[src/rtl/wb_arbiter_master.sv]
// Round-robin arbiter that funnels N_CH requesters onto one Wishbone classic master port,
// with HB-size lane steering, alignment checking and a bus timeout.
module wb_arbiter_master #(
  parameter int N_CH           = 2,
  parameter int ADDR_WIDTH     = 32,
  parameter int TIMEOUT_CYCLES = 255
) (
  input  logic                       i_CLK,
  input  logic                       i_RSTn,
  input  logic [N_CH-1:0]            i_REQ,
  input  logic [N_CH*ADDR_WIDTH-1:0] i_ADDR,
  input  logic [N_CH*32-1:0]         i_WDATA,
  input  logic [N_CH-1:0]            i_WE,
  input  logic [N_CH*2-1:0]          i_HB,
  output logic [31:0]                o_RDATA,
  output logic [N_CH-1:0]            o_GNT,
  output logic [N_CH-1:0]            o_ERR,
  output logic [ADDR_WIDTH-1:0]      o_WB_ADDR,
  output logic [31:0]                o_WB_DATA,
  input  logic [31:0]                i_WB_DATA,
  output logic                       o_WB_WE,
  output logic [3:0]                 o_WB_SEL,
  output logic                       o_WB_STB,
  output logic                       o_WB_CYC,
  input  logic                       i_WB_ACK,
  input  logic                       i_WB_ERR
);

  localparam int CH_W  = (N_CH > 1) ? $clog2(N_CH) : 1;
  localparam int CNT_W = (TIMEOUT_CYCLES > 1) ? $clog2(TIMEOUT_CYCLES) : 1;
  // Abort on the BUS cycle whose increment would make the count reach TIMEOUT_CYCLES.
  localparam logic [CNT_W-1:0] TO_LAST = CNT_W'((TIMEOUT_CYCLES > 0) ? TIMEOUT_CYCLES - 1 : 0);

  // state  | meaning
  // IDLE   | waiting for a request; arbitrate and latch payload
  // BUS    | CYC/STB asserted, waiting for ACK/ERR or timeout
  // RESP   | one-cycle GNT/ERR pulse, advance priority pointer
  typedef enum logic [1:0] {S_IDLE, S_BUS, S_RESP} state_t;

  state_t                r_state, w_state_nxt;
  logic [CH_W-1:0]       r_ptr, w_ptr_nxt, r_ch, w_ch_nxt, w_pick;
  logic [CNT_W-1:0]      r_cnt, w_cnt_nxt;
  logic [1:0]            r_lo, w_lo_nxt, r_hb, w_hb_nxt, w_hb;
  logic                  r_we, w_we_nxt, w_we, w_found, w_misal;
  logic [31:0]           r_rdata, w_rdata_nxt, w_rd_lane, w_wdata, w_lane_wdata;
  logic [N_CH-1:0]       r_gnt, w_gnt_nxt, r_err, w_err_nxt;
  logic [ADDR_WIDTH-1:0] r_wb_addr, w_wb_addr_nxt, w_addr;
  logic [31:0]           r_wb_data, w_wb_data_nxt;
  logic [3:0]            r_wb_sel, w_wb_sel_nxt, w_sel;
  logic                  r_wb_we, w_wb_we_nxt, r_wb_stb, w_wb_stb_nxt, r_wb_cyc, w_wb_cyc_nxt;

  always_comb begin
    w_pick  = '0;
    w_found = 1'b0;
    for (int i = 0; i < N_CH; i++) begin
      if (!w_found && i_REQ[(int'(r_ptr) + i) % N_CH]) begin
        w_found = 1'b1;
        w_pick  = CH_W'((int'(r_ptr) + i) % N_CH);
      end
    end
  end

  assign w_addr  = i_ADDR[int'(w_pick)*ADDR_WIDTH +: ADDR_WIDTH];
  assign w_wdata = i_WDATA[int'(w_pick)*32 +: 32];
  assign w_we    = i_WE[w_pick];
  assign w_hb    = i_HB[int'(w_pick)*2 +: 2];
  assign w_misal = ((w_hb == 2'b01) && w_addr[0]) || (w_hb[1] && (w_addr[1:0] != 2'b00));

  always_comb begin
    w_sel        = 4'b1111;
    w_lane_wdata = w_wdata;
    if (w_hb == 2'b01) begin
      w_sel        = w_addr[1] ? 4'b1100 : 4'b0011;
      w_lane_wdata = {2{w_wdata[15:0]}};
    end else if (w_hb == 2'b00) begin
      w_sel        = 4'b0001 << w_addr[1:0];
      w_lane_wdata = {4{w_wdata[7:0]}};
    end
  end

  always_comb begin
    w_rd_lane = i_WB_DATA;
    if (r_hb == 2'b01) begin
      w_rd_lane = {16'h0, r_lo[1] ? i_WB_DATA[31:16] : i_WB_DATA[15:0]};
    end else if (r_hb == 2'b00) begin
      w_rd_lane = {24'h0, i_WB_DATA[int'(r_lo)*8 +: 8]};
    end
  end

  always_comb begin
    w_state_nxt   = r_state;
    w_ptr_nxt     = r_ptr;
    w_ch_nxt      = r_ch;
    w_cnt_nxt     = r_cnt;
    w_lo_nxt      = r_lo;
    w_hb_nxt      = r_hb;
    w_we_nxt      = r_we;
    w_rdata_nxt   = r_rdata;
    w_gnt_nxt     = '0;
    w_err_nxt     = '0;
    w_wb_addr_nxt = r_wb_addr;
    w_wb_data_nxt = r_wb_data;
    w_wb_sel_nxt  = r_wb_sel;
    w_wb_we_nxt   = r_wb_we;
    w_wb_stb_nxt  = r_wb_stb;
    w_wb_cyc_nxt  = r_wb_cyc;
    case (r_state)
      S_IDLE: begin
        if (w_found) begin
          w_ch_nxt = w_pick;
          w_lo_nxt = w_addr[1:0];
          w_hb_nxt = w_hb;
          w_we_nxt = w_we;
          if (w_misal) begin
            w_err_nxt[w_pick] = 1'b1;
            w_state_nxt       = S_RESP;
          end else begin
            w_wb_addr_nxt = {w_addr[ADDR_WIDTH-1:2], 2'b00};
            w_wb_data_nxt = w_lane_wdata;
            w_wb_sel_nxt  = w_sel;
            w_wb_we_nxt   = w_we;
            w_wb_stb_nxt  = 1'b1;
            w_wb_cyc_nxt  = 1'b1;
            w_cnt_nxt     = '0;
            w_state_nxt   = S_BUS;
          end
        end
      end
      S_BUS: begin
        w_cnt_nxt = r_cnt + CNT_W'(1);
        if (i_WB_ERR) begin
          w_wb_stb_nxt    = 1'b0;
          w_wb_cyc_nxt    = 1'b0;
          w_err_nxt[r_ch] = 1'b1;
          w_state_nxt     = S_RESP;
        end else if (i_WB_ACK) begin
          w_wb_stb_nxt    = 1'b0;
          w_wb_cyc_nxt    = 1'b0;
          w_gnt_nxt[r_ch] = 1'b1;
          w_rdata_nxt     = r_we ? 32'h0 : w_rd_lane;
          w_state_nxt     = S_RESP;
        end else if ((TIMEOUT_CYCLES != 0) && (r_cnt == TO_LAST)) begin
          w_wb_stb_nxt    = 1'b0;
          w_wb_cyc_nxt    = 1'b0;
          w_err_nxt[r_ch] = 1'b1;
          w_state_nxt     = S_RESP;
        end
      end
      S_RESP: begin
        w_ptr_nxt   = (r_ch == CH_W'(N_CH - 1)) ? '0 : r_ch + CH_W'(1);
        w_state_nxt = S_IDLE;
      end
      default: w_state_nxt = S_IDLE;
    endcase
  end

  always_ff @(posedge i_CLK or negedge i_RSTn) begin
    if (!i_RSTn) begin
      r_state   <= S_IDLE;
      r_ptr     <= '0;
      r_ch      <= '0;
      r_cnt     <= '0;
      r_lo      <= '0;
      r_hb      <= '0;
      r_we      <= 1'b0;
      r_rdata   <= '0;
      r_gnt     <= '0;
      r_err     <= '0;
      r_wb_addr <= '0;
      r_wb_data <= '0;
      r_wb_sel  <= '0;
      r_wb_we   <= 1'b0;
      r_wb_stb  <= 1'b0;
      r_wb_cyc  <= 1'b0;
    end else begin
      r_state   <= w_state_nxt;
      r_ptr     <= w_ptr_nxt;
      r_ch      <= w_ch_nxt;
      r_cnt     <= w_cnt_nxt;
      r_lo      <= w_lo_nxt;
      r_hb      <= w_hb_nxt;
      r_we      <= w_we_nxt;
      r_rdata   <= w_rdata_nxt;
      r_gnt     <= w_gnt_nxt;
      r_err     <= w_err_nxt;
      r_wb_addr <= w_wb_addr_nxt;
      r_wb_data <= w_wb_data_nxt;
      r_wb_sel  <= w_wb_sel_nxt;
      r_wb_we   <= w_wb_we_nxt;
      r_wb_stb  <= w_wb_stb_nxt;
      r_wb_cyc  <= w_wb_cyc_nxt;
    end
  end

  assign o_RDATA   = r_rdata;
  assign o_GNT     = r_gnt;
  assign o_ERR     = r_err;
  assign o_WB_ADDR = r_wb_addr;
  assign o_WB_DATA = r_wb_data;
  assign o_WB_SEL  = r_wb_sel;
  assign o_WB_WE   = r_wb_we;
  assign o_WB_STB  = r_wb_stb;
  assign o_WB_CYC  = r_wb_cyc;

endmodule

[config.mk]
export PLATFORM = asap7
export DESIGN_NAME = wb_arbiter_master
export DESIGN_NICKNAME = d
export VERILOG_FILES = /design/src/rtl/wb_arbiter_master.sv
export SDC_FILE = /design/constraint.sdc
export NUM_CORES = 1
export LEC_CHECK = 0
export BUFFER_PORTS_ARGS = -buffer_cell BUFx2_ASAP7_75t_R
export CELL_PAD_IN_SITES_DETAIL_PLACEMENT = 1
export CELL_PAD_IN_SITES_GLOBAL_PLACEMENT = 1
export CORE_ASPECT_RATIO = 1.1
export CORE_MARGIN = 1.2
export CORE_UTILIZATION = 38
export CORNER = TC
export CTS_BUF_LIST = BUFx8_ASAP7_75t_R
export DETAILED_ROUTE_END_ITERATION = 10
export PLACE_DENSITY = 0.8
export SYNTH_ARGS = -nofsm -noshare
export SYNTH_HDL_FRONTEND = slang
export SYNTH_SLANG_ARGS = --single-unit
[constraint.sdc]
# times in ps, capacitances in fF
create_clock -name i_CLK -period 290 [get_ports i_CLK]
set_input_delay 43.5 -clock i_CLK [delete_from_list [all_inputs] [get_ports i_CLK]]
set_output_delay 43.5 -clock i_CLK [all_outputs]
set_load 0.5 [all_outputs]
# ---- After elaboration in Yosys (flattened, before gate mapping)
# Index checks and enable logic that the tools add are counted.
dict set report totals {
  ff_bits 121
  ram_bits 0
  mem_count 0
  in_bits 172
  output_inout_bits 107
  latchBits 0
  romBits 0
  wordCells 107
}
dict set report classes {
  shifts 5
  mux 49
  add_sub_neg 3
  multipliers 0
  n_bitwise 3
  eq_ne 8
  n_lt_le_gt_ge 6
  div_mod_pow 0
  reduce_logical 18
}
# operator n
set ops {}
lappend ops {{2-to-1 mux 32 bit} 5}
lappend ops {{indexed part select 64 x 7 -> 32 bit} 2}
lappend ops {{indexed part select 32 x 6 -> 8 bit} 1}
lappend ops {{2-to-1 mux 2 bit} 13}
lappend ops {{2-to-1 mux 1 bit} 19}
lappend ops {{2-to-1 mux 16 bit} 1}
lappend ops {{2-to-1 mux 8 bit} 2}
lappend ops {{case mux 8 bit (2 select lines)} 1}
lappend ops {{2-to-1 mux 4 bit} 3}
lappend ops {{AND reduction 3 bit} 3}
lappend ops {{adder 8 x 1 -> 8 bit, second input constant} 1}
lappend ops {{equality test 8 bit, second input constant} 1}
lappend ops {{case mux 2 bit (2 select lines)} 2}
lappend ops {{equality test 2 x 1 -> 1 bit, second input constant} 3}
lappend ops {{logical NOT 2 bit} 3}
lappend ops {{< comparator 1 x 2 -> 1 bit, second input constant} 3}
lappend ops {{logical AND 1 bit} 5}
lappend ops {{!= test 2 bit, second input constant} 2}
lappend ops {{!= test 4 bit, second input constant} 1}
lappend ops {{AND reduction 2 bit} 2}
lappend ops {{AND reduction 4 bit} 1}
lappend ops {{nonzero test 2 bit} 2}
lappend ops {{indexed part select 4 x 3 -> 2 bit} 1}
lappend ops {{left shift 1 x 2 -> 4 bit, first input constant} 1}
lappend ops {{other kinds (10)} 14}

# ---- Logic depth before layout (Yosys ltp)
# Gate-level depths: netlist of run 1.
dict set report logic_depth {
  ltp_word 14
  depth_mapped 9
  depth_no_buf 5
}

# ---- Worst setup path before layout of run 1
# Ideal clock, no wire load.
dict set report synth_path {
  kind {register -> register}
  start {reg r_ptr}
  end {reg r_wb_data[27] (netlist: o_WB_DATA[27])}
  period_less_slack_ps 311.9
  slack_ps -21.9
  path_stages_with_launch 10
  setup_time_ps 28.5
  n_path_buf 4
  arrival_ps 283.4
  t_required_ps 261.5
  cell_sequence {DFFASRHQNx1 NAND2x2 BUFx4f AOI21x1 OR4x1 BUFx6f AO21x2 BUFx12f BUFx12f AOI22x1}
}
dict set report synth_between {
  elab_chain_cells 12
  word_cells_on_any_way 25
  classes_between {add/sub (1); eq/ne (1); shift (3); mux (11); bitwise (1); reduce/logical (8)}
}
# element line
set synth_rtl {}
lappend synth_rtl {{start, declared} 41} ;# logic [CH_W-1:0] r_ptr, w_ptr_nxt, r_ch, w_ch_nxt, w_pick;
lappend synth_rtl {{start signal, assigned} 177} ;# r_ptr <= w_ptr_nxt;
lappend synth_rtl {{adder 1 bit or 2-to-1 mux 1 bit (tied branches)} {56, 58}}
lappend synth_rtl {{2-to-1 mux 1 bit (not written as such) (2 in a row)} 56} ;# if (!w_found && i_REQ[(int'(r_ptr) + i) % N_CH]) begin
lappend synth_rtl {{2-to-1 mux 1 bit (not written as such) or logical NOT 1 bit (tied branches)} 56}
lappend synth_rtl {{logical AND 1 bit} 56}
lappend synth_rtl {{2-to-1 mux 1 bit} 56}
lappend synth_rtl {{indexed part select 64 x 7 -> 32 bit or indexed part select 4 x 3 -> 2 bit (tied branches)} {63, 66}}
lappend synth_rtl {{nonzero test 2 bit or equality test 2 x 1 -> 1 bit (tied branches)} {67, 72}}
lappend synth_rtl {{logical AND 1 bit} 67} ;# assign w_misal = ((w_hb == 2'b01) && w_addr[0]) || (w_hb[1] && (w_addr[1:0] != 2'b00));
lappend synth_rtl {{logical OR 1 bit} 67}
lappend synth_rtl {{NOT 1 bit (no source line)} --}
lappend synth_rtl {{AND reduction 3 bit (no source line)} --}
lappend synth_rtl {{end signal, assigned} 187} ;# r_wb_data <= w_wb_data_nxt;
lappend synth_rtl {{end, declared} 48} ;# logic [31:0] r_wb_data, w_wb_data_nxt;
# Parallel ways exist; a longest one is shown, timed or not. The select of a mux whose other input is x is not followed.
# A chain may end at the register's enable or synchronous reset.

# ---- Final worst setup path of run 1
dict set report layout_path {
  start {reg r_ptr}
  end {reg r_wb_data[16] (netlist: o_WB_DATA[16])}
}
# Same word-level chain as after synthesis.

==> results of run 1 <==
-- sequential cells by signal, indices dropped and copies added, names as in the netlist --
signal and count:
r_we 1, o_WB_SEL 4, r_ptr 1, o_GNT 2
o_WB_ADDR 30, o_WB_DATA 32, r_lo 2, r_ch 1
r_hb 2, r_state 2, r_cnt 8, o_WB_WE 1
o_WB_STB 1, o_RDATA 32, o_ERR 2
-- kinds of logic (layout without fill, tap and decap cells) --
| logic type | after synthesis | after routing | synth area share (%) |
|---|---|---|---|
| other cells | 2 | 123 | 0.07445 |
| simple gates | 220 | 220 | 17.38 |
| xor+xnor | 2 | 2 | 0.2730 |
| buf+inv | 205 | 532 | 10.88 |
| flops | 121 | 121 | 39.04 |
| compound gates | 298 | 299 | 32.35 |
-- synth_stat cells --
cell / count
NOR2x2: 1
OA21x2: 21
BUFx4f: 1
DFFASRHQNx1: 121
OR4x1: 7
OR2x2: 3
INVx1: 130
AO21x2: 1
TIELOx1: 1
AND4x1: 49
TIEHIx1: 1
AO21x1: 62
BUFx3: 8
OR3x1: 47
BUFx12f: 7
OA22x2: 2
AND3x1: 62
BUFx2: 57
BUFx6f: 2
NAND2x1: 18
NOR3x1: 1
OAI21x1: 58
AND2x4: 3
AOI221x1: 15
AO222x2: 3
OA211x2: 10
AO221x1: 10
NOR2x1: 7
AND2x2: 21
AO211x2: 24
XNOR2x2: 2
NAND2x2: 1
AOI22x1: 7
AO32x1: 5
AOI21x1: 52
AO22x1: 25
AOI211x1: 3
-- what timing repair did --
action,CTS,global route
setup endpoints to repair,63,70
gates resized for setup,5,7
pin swaps,3,6
setup buffers,1,5
hold buffers,3,0
hold endpoints to repair,21,0
cloned,2,0
-- worst reg2reg max path, stage delays in order (launching register included) --
cell         delay, ps
DFFASRHQNx1         75
AND2x4              35
OA21x2              27
OR4x1               46
AO21x2              42
BUFx6f              32
OAI21x1             21
-- routing by layer --
metal | vias up | global-route usage, % | share of wire [%]
M6 | 0 | 0 | 0
M4 | 152 | 5.118 | 12
M1 | 3760 | - | -
M7 | - | 0 | 0
M3 | 704 | 22.61 | 49
M5 | 0 | 3.179 | 4.2
M2 | 5675 | 23.34 | 34
-- final timing paths --
kind                            endpoint  slack [ps]  depth (start not counted)
max                        o_WB_DATA[16]          -7                          6
min                          o_RDATA[28]          13                          3
max reg2reg                o_WB_DATA[16]          -7                          6
min reg2reg                o_WB_DATA[26]          56                          1
max in group asynchronous     o_RDATA[4]         173                          4
min in group asynchronous  o_WB_DATA[29]          13                          3
-- stage by stage --
step / area [um^2] / total power, mW / cells
floorplan: 122.9 / 1.933 / 969
global placement: 148.6 / 2.361 / 1389
detailed placement: 148.6 / 2.384 / 1389
CTS: 154.1 / 2.862 / 1426
global route: 155.0 / 2.978 / 1431
finish: 155.0 / 2.866 / 1431
-- power by group --
part / total [mW] / switching [mW] / leakage [nW] / internal [mW]
Clock: 0.467 / 0.224 / 5.91 / 0.243
Combinational: 1.46 / 0.742 / 85.8 / 0.723
Sequential: 0.934 / 0.147 / 20.8 / 0.786
-- area by class of cell --
cell class,count,area (um^2),share of cell area (%)
well taps,134,3.907,2.521
repair buffers,371,30.38,19.61
inverters,130,5.701,3.679
flip-flops and latches,121,45.87,29.60
tie cells,123,5.380,3.472
clock buffers,19,3.324,2.145
clock inverters,12,1.341,0.8656
multi-input cells,521,59.06,38.11
==> flow_metrics.tcl, run 1 <==
set metrics [dict create \
    syn_to_final_growth_pct 31.89 \
    syn_avg_cell_area_um2 0.1386 \
    ys_seq_area_share_pct 39.04 \
    hold_start "i_WB_DATA[28]" \
    final_antenna_net_count 0 \
    final_common_cell "BUFx2" \
    io_pins 279 \
    crit_fanout 13 \
    htree_levels 4 \
    status "finished, violations left" \
    ys_top_cells_by_area "DFFASRHQNx1 (39%), OAI21x1 (5.8%), AOI21x1 (5.2%), INVx1 (4.8%), AO211x2 (4.8%)" \
    clock_skew_ps 3.980 \
    endpoint_kind "flip-flop" \
    finalHoldViolations 0 \
    insertion_delay_ps 63 \
    power_density_mw_per_mm2 18490 \
    crit_chain "AND2x4 > OA21x2 > OR4x1 > AO21x2 > BUFx6f > OAI21x1" \
    cts_root_buf "BUFx8" \
    first_iter_violations 280 \
    synth_cell_types 37 \
    holdWs_ps 12.52 \
    grt_usage_pct 11.10 \
    drt-m2-wl_um 1265 \
    setup_viol 52 \
    dieHeight_um 20.84 \
    wire_per_inst_um 2.582 \
    worst_pin_slew_ps 98.50 \
    nFillCells 2178 \
    ir_drop_v 0.007882 \
    start_kind "flip-flop" \
    final_util_pct 51.34 \
    path_buf_inv 1 \
    path_clk_slew_ps 17 \
    slew_headroom_pct 69.22 \
    rsz0062_at_grt "yes" \
    dp_hpwl_um 2949 \
    min_path_type "input port to flip-flop" \
    routabilityCongestion 0.5730 \
    r2r_start "r_ptr" \
    synth_top_cell_by_area "DFFASRHQNx1" \
    io_buffers 276 \
    crit_arrival_ps 342 \
    drive_gt1_share_pct 38.55 \
    grt_max_degree 44 \
    grt_pass1_wl_um 5531 \
    netlist_area_um2 117.5 \
    fin_nets 1457 \
    slew_violations 0 \
    cts.sink_count 121 \
    die_area_um2 399.5 \
    cts_buffers 17 \
    synthCells 848 \
    m4WireLength_um 456 \
    fp-row-count 67 \
    wl_um 3695 \
    fmax_mhz 3371 \
    yosys_register_bits 121 \
    initial_core_util_pct 38.93 \
    diodes 0 \
    clockBufferDepth 2 \
    fin_crit_sh_pct 102.3 \
    critPathSlowestCell "DFFASRHQNx1" \
    pre_cts_ws_ps -11.67 \
    p_leak_nw 112.5 \
    die_width_um 19.17 \
    synth_top_cell_area_share_pct 39.04 \
    cts_tree "done" \
    final_cell_mix "BUFx2 (278), INVx1 (129), DFFASRHQNx1 (121), TIEHIx1 (121), BUFx3 (66)" \
    worst_slack_ps -6.608 \
    overflow 0 \
    drc 0 \
    vias_per_cell 7.191 \
    slowest_delay_ps 75 \
    cp_top_family "compound AO/OA/AOI/OAI gates" \
    tns_ps -148.3 \
    core_um2 301.9 \
    period_needed_ps 296.6 \
    dr_wl_m3_um 1816 \
    maxCapViolCount 0 \
    vias 10290 \
    drt_pass1_iterations 4 \
    cp_data_required_time_ps 335 \
    crit_start "r_ptr" \
    yosys_warnings 1 \
    path_class "flip-flop to flip-flop" \
    violations "negative setup slack" \
    grt_pass1_vias 9846 \
]
(Power assumes the default switching activity.)
==> run 2, diff against run 1 <==
--- a/config.mk
+++ b/config.mk
@@ -6,11 +6,9 @@
 export NUM_CORES = 1
 export LEC_CHECK = 0
 export BUFFER_PORTS_ARGS = -buffer_cell BUFx2_ASAP7_75t_R
-export CELL_PAD_IN_SITES_DETAIL_PLACEMENT = 1
-export CELL_PAD_IN_SITES_GLOBAL_PLACEMENT = 1
 export CORE_ASPECT_RATIO = 1.1
 export CORE_MARGIN = 1.2
-export CORE_UTILIZATION = 38
+export CORE_UTILIZATION = 49
 export CORNER = TC
 export CTS_BUF_LIST = BUFx8_ASAP7_75t_R
 export DETAILED_ROUTE_END_ITERATION = 10
==> run 2 against run 1 <==
  * The flow still finishes with violations (negative setup slack)
  * Design area decreased by 2.3%
  * Power down 2.7%
  * Wire length fell by 15%
  * Setup slack worse by 8.0 ps
  * Combinational power shrank 3%
  * First-iteration DRC count is 17% lower
  * Clock skew down 0.23 ps
  * Utilization is 13 points higher
  * Register-to-register slack lost 8 ps
  * Count of clock-buffer cells in the layout rose by 2
  * Via count decreased by 1.8%
  * Cell count shrank 3.1%
  * Largest cell class unchanged
==> flow_metrics.tcl, run 2 (synthesis results as in run 1) <==
set metrics [dict create \
    ir_drop_v 0.005208 \
    holdWs_ps 6.228 \
    wire_per_inst_um 2.257 \
    final_util_pct 64.73 \
    cp_data_required_time_ps 331 \
    cts.sink_count 121 \
    dieHeight_um 18.64 \
    clockBufferDepth 2 \
    io_pins 279 \
    drc 0 \
    cts_buffers 17 \
    final_antenna_net_count 0 \
    cts_tree "done" \
    crit_start "r_ptr" \
    p_clk_share_pct 15.9 \
    fmax_mhz 3283 \
    final-instance-count-excl-fill 1386 \
    crit_arrival_ps 346 \
    dp_hpwl_um 2477 \
    core_um2 234.0 \
    p_int_mw 1.738 \
    min_path_type "input port to asynchronous set/reset pin" \
    grt_pass1_vias 9304 \
    wl_um 3128 \
    m4WireLength_um 369 \
    diodes 0 \
    vias 10110 \
    power_density_mw_per_mm2 18410 \
    r2r_slack_ps -15 \
    initial_core_util_pct 50.22 \
    grt_usage_pct 11.65 \
    final_cell_mix "BUFx2 (276), INVx1 (130), DFFASRHQNx1 (121), TIEHIx1 (121)" \
    dp.cells 1349 \
    io_buffers 276 \
    endpoint_kind "flip-flop" \
    insertion_delay_ps 62 \
    fin_nets 1429 \
    die_area_um2 319.9 \
    period_needed_ps 304.6 \
    drt-m2-wl_um 1034 \
    fin_crit_sh_pct 105.0 \
    first_iter_violations 232 \
    p_seq_share_pct 33.4 \
    slew_headroom_pct 62.31 \
    slew_violations 0 \
    comb_power_share_pct 50.7 \
    p_sw_mw 1.050 \
    grt_pass1_wl_um 4827 \
    post_dp_cell_area_um2 146.1 \
    cts_root_buf "BUFx8" \
    worst_pin_slew_ps 120.6 \
    tns_ps -385.5 \
    grt_max_degree 51 \
    r2r_start "r_ptr" \
    violations "negative setup slack" \
    rsz0062_at_grt "yes" \
    rr_endpoint "o_WB_ADDR[10]" \
    status "finished, violations left" \
    finalHoldViolations 0 \
    syn_to_final_growth_pct 28.90 \
    swShare_pct 37.67 \
    cp-endpoint "o_WB_ADDR[10]" \
    worst_slack_ps -14.61 \
    finalInstanceArea_um2 151.5 \
    die_width_um 17.16 \
    start_kind "flip-flop" \
    setup_viol 53 \
    crit_fanout 32 \
    routabilityCongestion 0.5771 \
    pre_cts_ws_ps -11.35 \
    dr_wl_m3_um 1533 \
    final_common_cell "BUFx2" \
    power_mw 2.788 \
    path_class "flip-flop to flip-flop" \
    clock_skew_ps 3.749 \
    overflow 0 \
    drive_gt1_share_pct 36.91 \
    fp-row-count 59 \
    vias_per_cell 7.291 \
    drt_pass1_iterations 4 \
    p_leak_nw 107.9 \
    path_clk_slew_ps 16 \
    maxUsedRoutingLayer "M5" \
    r2r_cells 8 \
    maxCapViolCount 0 \
    htree_levels 4 \
]
run 2: area by class of cell:
cell class | count | area, um^2
Inverter | 130 | 5.701
Clock inverter | 9 | 0.5978
Multi-Input combinational cell | 521 | 58.98
Tie cell | 123 | 5.380
Sequential cell | 121 | 45.87
Timing Repair Buffer | 343 | 27.82
Fill cell | 1241 | 82.52
Tap cell | 118 | 3.441
Clock buffer | 21 | 3.674
run 2: worst max-delay path, stage by stage (launching register included):
cell and delay, ps:
DFFASRHQNx1 60, BUFx3 25, NAND2x2 14, BUFx3 23, AND2x2 20, OR4x1 41, AO21x2 36, BUFx12f 27
AOI21x1 20
run 2: per-layer routing:
| metal | up-vias | track usage (%) |
|---|---|---|
| M1 | 3702 | - |
| M2 | 5404 | 24.88 |
| M3 | 812 | 23.90 |
| M4 | 187 | 3.781 |
| M5 | 0 | 4.508 |
| M6 | 0 | 0 |
| M7 | - | 0 |
run 2: power by group through the flow:
stage	Sequential, mW	Clock (mW)	Combinational [mW]
floorplan	0.915	0	1.02
global placement	0.939	0	1.38
detailed placement	0.939	0	1.39
CTS	0.931	0.444	1.41
global route	0.943	0.463	1.49
finish	0.931	0.443	1.41
run 2: worst min path at each step:
stage	to	depth (start not counted)
floorplan	o_ERR[0]	0
global placement	o_WB_DATA[28]	1
detailed placement	o_WB_DATA[25]	1
CTS	o_WB_DATA[27]	2
global route	o_WB_DATA[27]	2
finish	o_WB_DATA[27]	2
run 2: repair_timing:
action	in CTS	in global routing
pin swaps	3	6
setup endpoints to repair	65	73
resized for setup	8	2
hold endpoints to repair	34	0
hold buffers	1	0
setup buffers	2	2
gates cloned	1	1
==> run 3, diff against run 2 <==
--- a/config.mk
+++ b/config.mk
@@ -12,6 +12,7 @@
 export CORNER = TC
 export CTS_BUF_LIST = BUFx8_ASAP7_75t_R
 export DETAILED_ROUTE_END_ITERATION = 10
+export MAX_ROUTING_LAYER = M5
 export PLACE_DENSITY = 0.8
 export SYNTH_ARGS = -nofsm -noshare
 export SYNTH_HDL_FRONTEND = slang
==> run 3 against run 2 <==
  * The flow still finishes with violations (negative setup slack)
  * Largest cell class unchanged
  * Non-clock buffer count increased by 3
  * Worst hold slack got worse by 0.57 ps
  * Clock power decreased by 2%
  * Via count down 0.28%
  * Register-to-register slack gained 5 ps
  * Design area rose by 0.43%
  * Count of clock-buffer cells in the layout is 1 lower
  * Power increased by 0.42%
  * Sequential power about the same
  * Sequential share of layout area decreased by 0.13 points
  * Cell count up 0.14%
==> flow_metrics.tcl, run 3 (synthesis results as in run 1) <==
set metrics [dict create \
    cts_buffers 17 \
    ir_drop_v 0.006690 \
    final-instance-count-excl-fill 1388 \
    nFillCells 1227 \
    pre_cts_ws_ps -9.836 \
    p_leak_nw 109.2 \
    vias 10080 \
    cts_tree "done" \
    worst_slack_ps -9.578 \
    power_density_mw_per_mm2 18400 \
    fin_crit_sh_pct 103.3 \
    insertion_delay_ps 63 \
    io_buffers 276 \
    initial_core_util_pct 50.22 \
    clockBufferDepth 2 \
    slew_violations 0 \
    final_antenna_net_count 0 \
    path_class "flip-flop to flip-flop" \
    slew_headroom_pct 63.18 \
    period_needed_ps 299.6 \
    fp-row-count 59 \
    cp_data_required_time_ps 331 \
    syn_to_final_growth_pct 29.46 \
    grt_pass1_wl_um 4880 \
    wire_per_inst_um 2.295 \
    crit_fanout 25 \
    core_um2 234.0 \
    path_clk_slew_ps 16 \
    htree_levels 4 \
    crit_top_cell "AOI21x1" \
    rsz0062_at_grt "yes" \
    final_cell_mix "BUFx2 (276), INVx1 (130), DFFASRHQNx1 (121), TIEHIx1 (121), AO21x1 (62)" \
    final_common_cell "BUFx2" \
    die_width_um 17.16 \
    cts.sink_count 121 \
    vias_per_cell 7.260 \
    critPathSlowestCell "DFFASRHQNx1" \
    cts_root_buf "BUFx8" \
    clock_skew_ps 4.826 \
    dp.cells 1350 \
    slowest_delay_ps 62 \
    crit_arrival_ps 341 \
    drc 0 \
    final_util_pct 65.01 \
    endpoint_kind "flip-flop" \
    dp_hpwl_um 2498 \
    violations "negative setup slack" \
    overflow 0 \
    drt_pass1_iterations 4 \
    grt_pass1_vias 9358 \
    power_mw 2.799 \
    wl_um 3186 \
    drive_gt1_share_pct 37.17 \
    worst_pin_slew_ps 117.8 \
    die_area_um2 319.9 \
    grt_usage_pct 15.33 \
    crit_chain "BUFx3 > NAND2x2 > BUFx6f > AOI21x1 > OR4x1 > AO21x2 > BUFx12f > AOI21x1" \
    maxCapViolCount 0 \
    setup_viol 49 \
    io_pins 279 \
    first_iter_violations 262 \
    grt_max_degree 51 \
    dieHeight_um 18.64 \
    min_path_type "input port to asynchronous set/reset pin" \
    diodes 0 \
    finalHoldViolations 0 \
    start_kind "flip-flop" \
    routabilityCongestion 0.6543 \
    status "finished, violations left" \
    fmax_mhz 3338 \
    fin_nets 1432 \
]
-- run 3: repair_timing --
action                                  4_1_cts  5_1_grt
setup buffers                                 0        5
hold endpoints to repair                     34        0
pin swaps                                     5        6
resized for setup                            13        7
hold buffers                                  1        0
endpoints found under the setup margin       67       76
gates cloned                                  2        1
-- run 3: path summary, 6_finish.rpt --
kind	slack, ps	cells past startpoint	from	endpoint
worst max-delay path	-10	8	r_ptr	o_WB_ADDR[3]
worst min-delay path	6	2	i_RSTn	o_WB_DATA[26]
worst max register to register	-10	8	r_ptr	o_WB_ADDR[3]
worst min register to register	56	1	o_WB_DATA[26]	o_WB_DATA[26]
max in group asynchronous	176	3	i_RSTn	o_WB_ADDR[9]
min in group i_CLK	16	3	i_WB_DATA[28]	o_RDATA[28]
-- run 3: area by class of cell --
type                            instances  area (um^2)  area share (%)
Sequential cell                       121        45.87           30.15
Clock inverter                          9       0.6269          0.4122
Clock buffer                           20        3.499           2.300
Timing Repair Buffer                  346        28.49           18.73
Tap cell                              118        3.441           2.262
Inverter                              130        5.701           3.748
Multi-Input combinational cell        521        59.11           38.86
Tie cell                              123        5.380           3.537
-- run 3: metal layers --
metal / track usage, % / wire (um) / up-vias
M1: - / - / 3707
M7: - / 0 / -
M5: 3.924 / 167 / 0
M6: - / 0 / 0
M3: 24.37 / 1583 / 831
M2: 25.58 / 1061 / 5359
M4: 3.612 / 373 / 180
-- run 3: per-stage QoR --
step                hold slack, ps  TNS [ps]  cell area, um^2
floorplan                    22.34    -708.9            122.9
global placement             57.06    -220.7            146.3
detailed placement           57.29    -408.5            146.3
CTS                          9.249    -118.9            151.2
global route                 5.863    -560.6            152.1
finish                       5.662    -186.0            152.1
-- run 3: report_power, final --
group / internal (mW) / total [mW] / switching (mW)
clock: 0.242 / 0.434 / 0.191
combinational: 0.708 / 1.43 / 0.726
sequential: 0.787 / 0.932 / 0.145
-- run 3: critical path, delay by kind of cell (launching register included) --
family,cells,cell delay (ps)
AND/OR/NAND/NOR,2,60
AO/OA/AOI/OAI,3,65
buffers and inverters,3,76
flip-flops,1,62
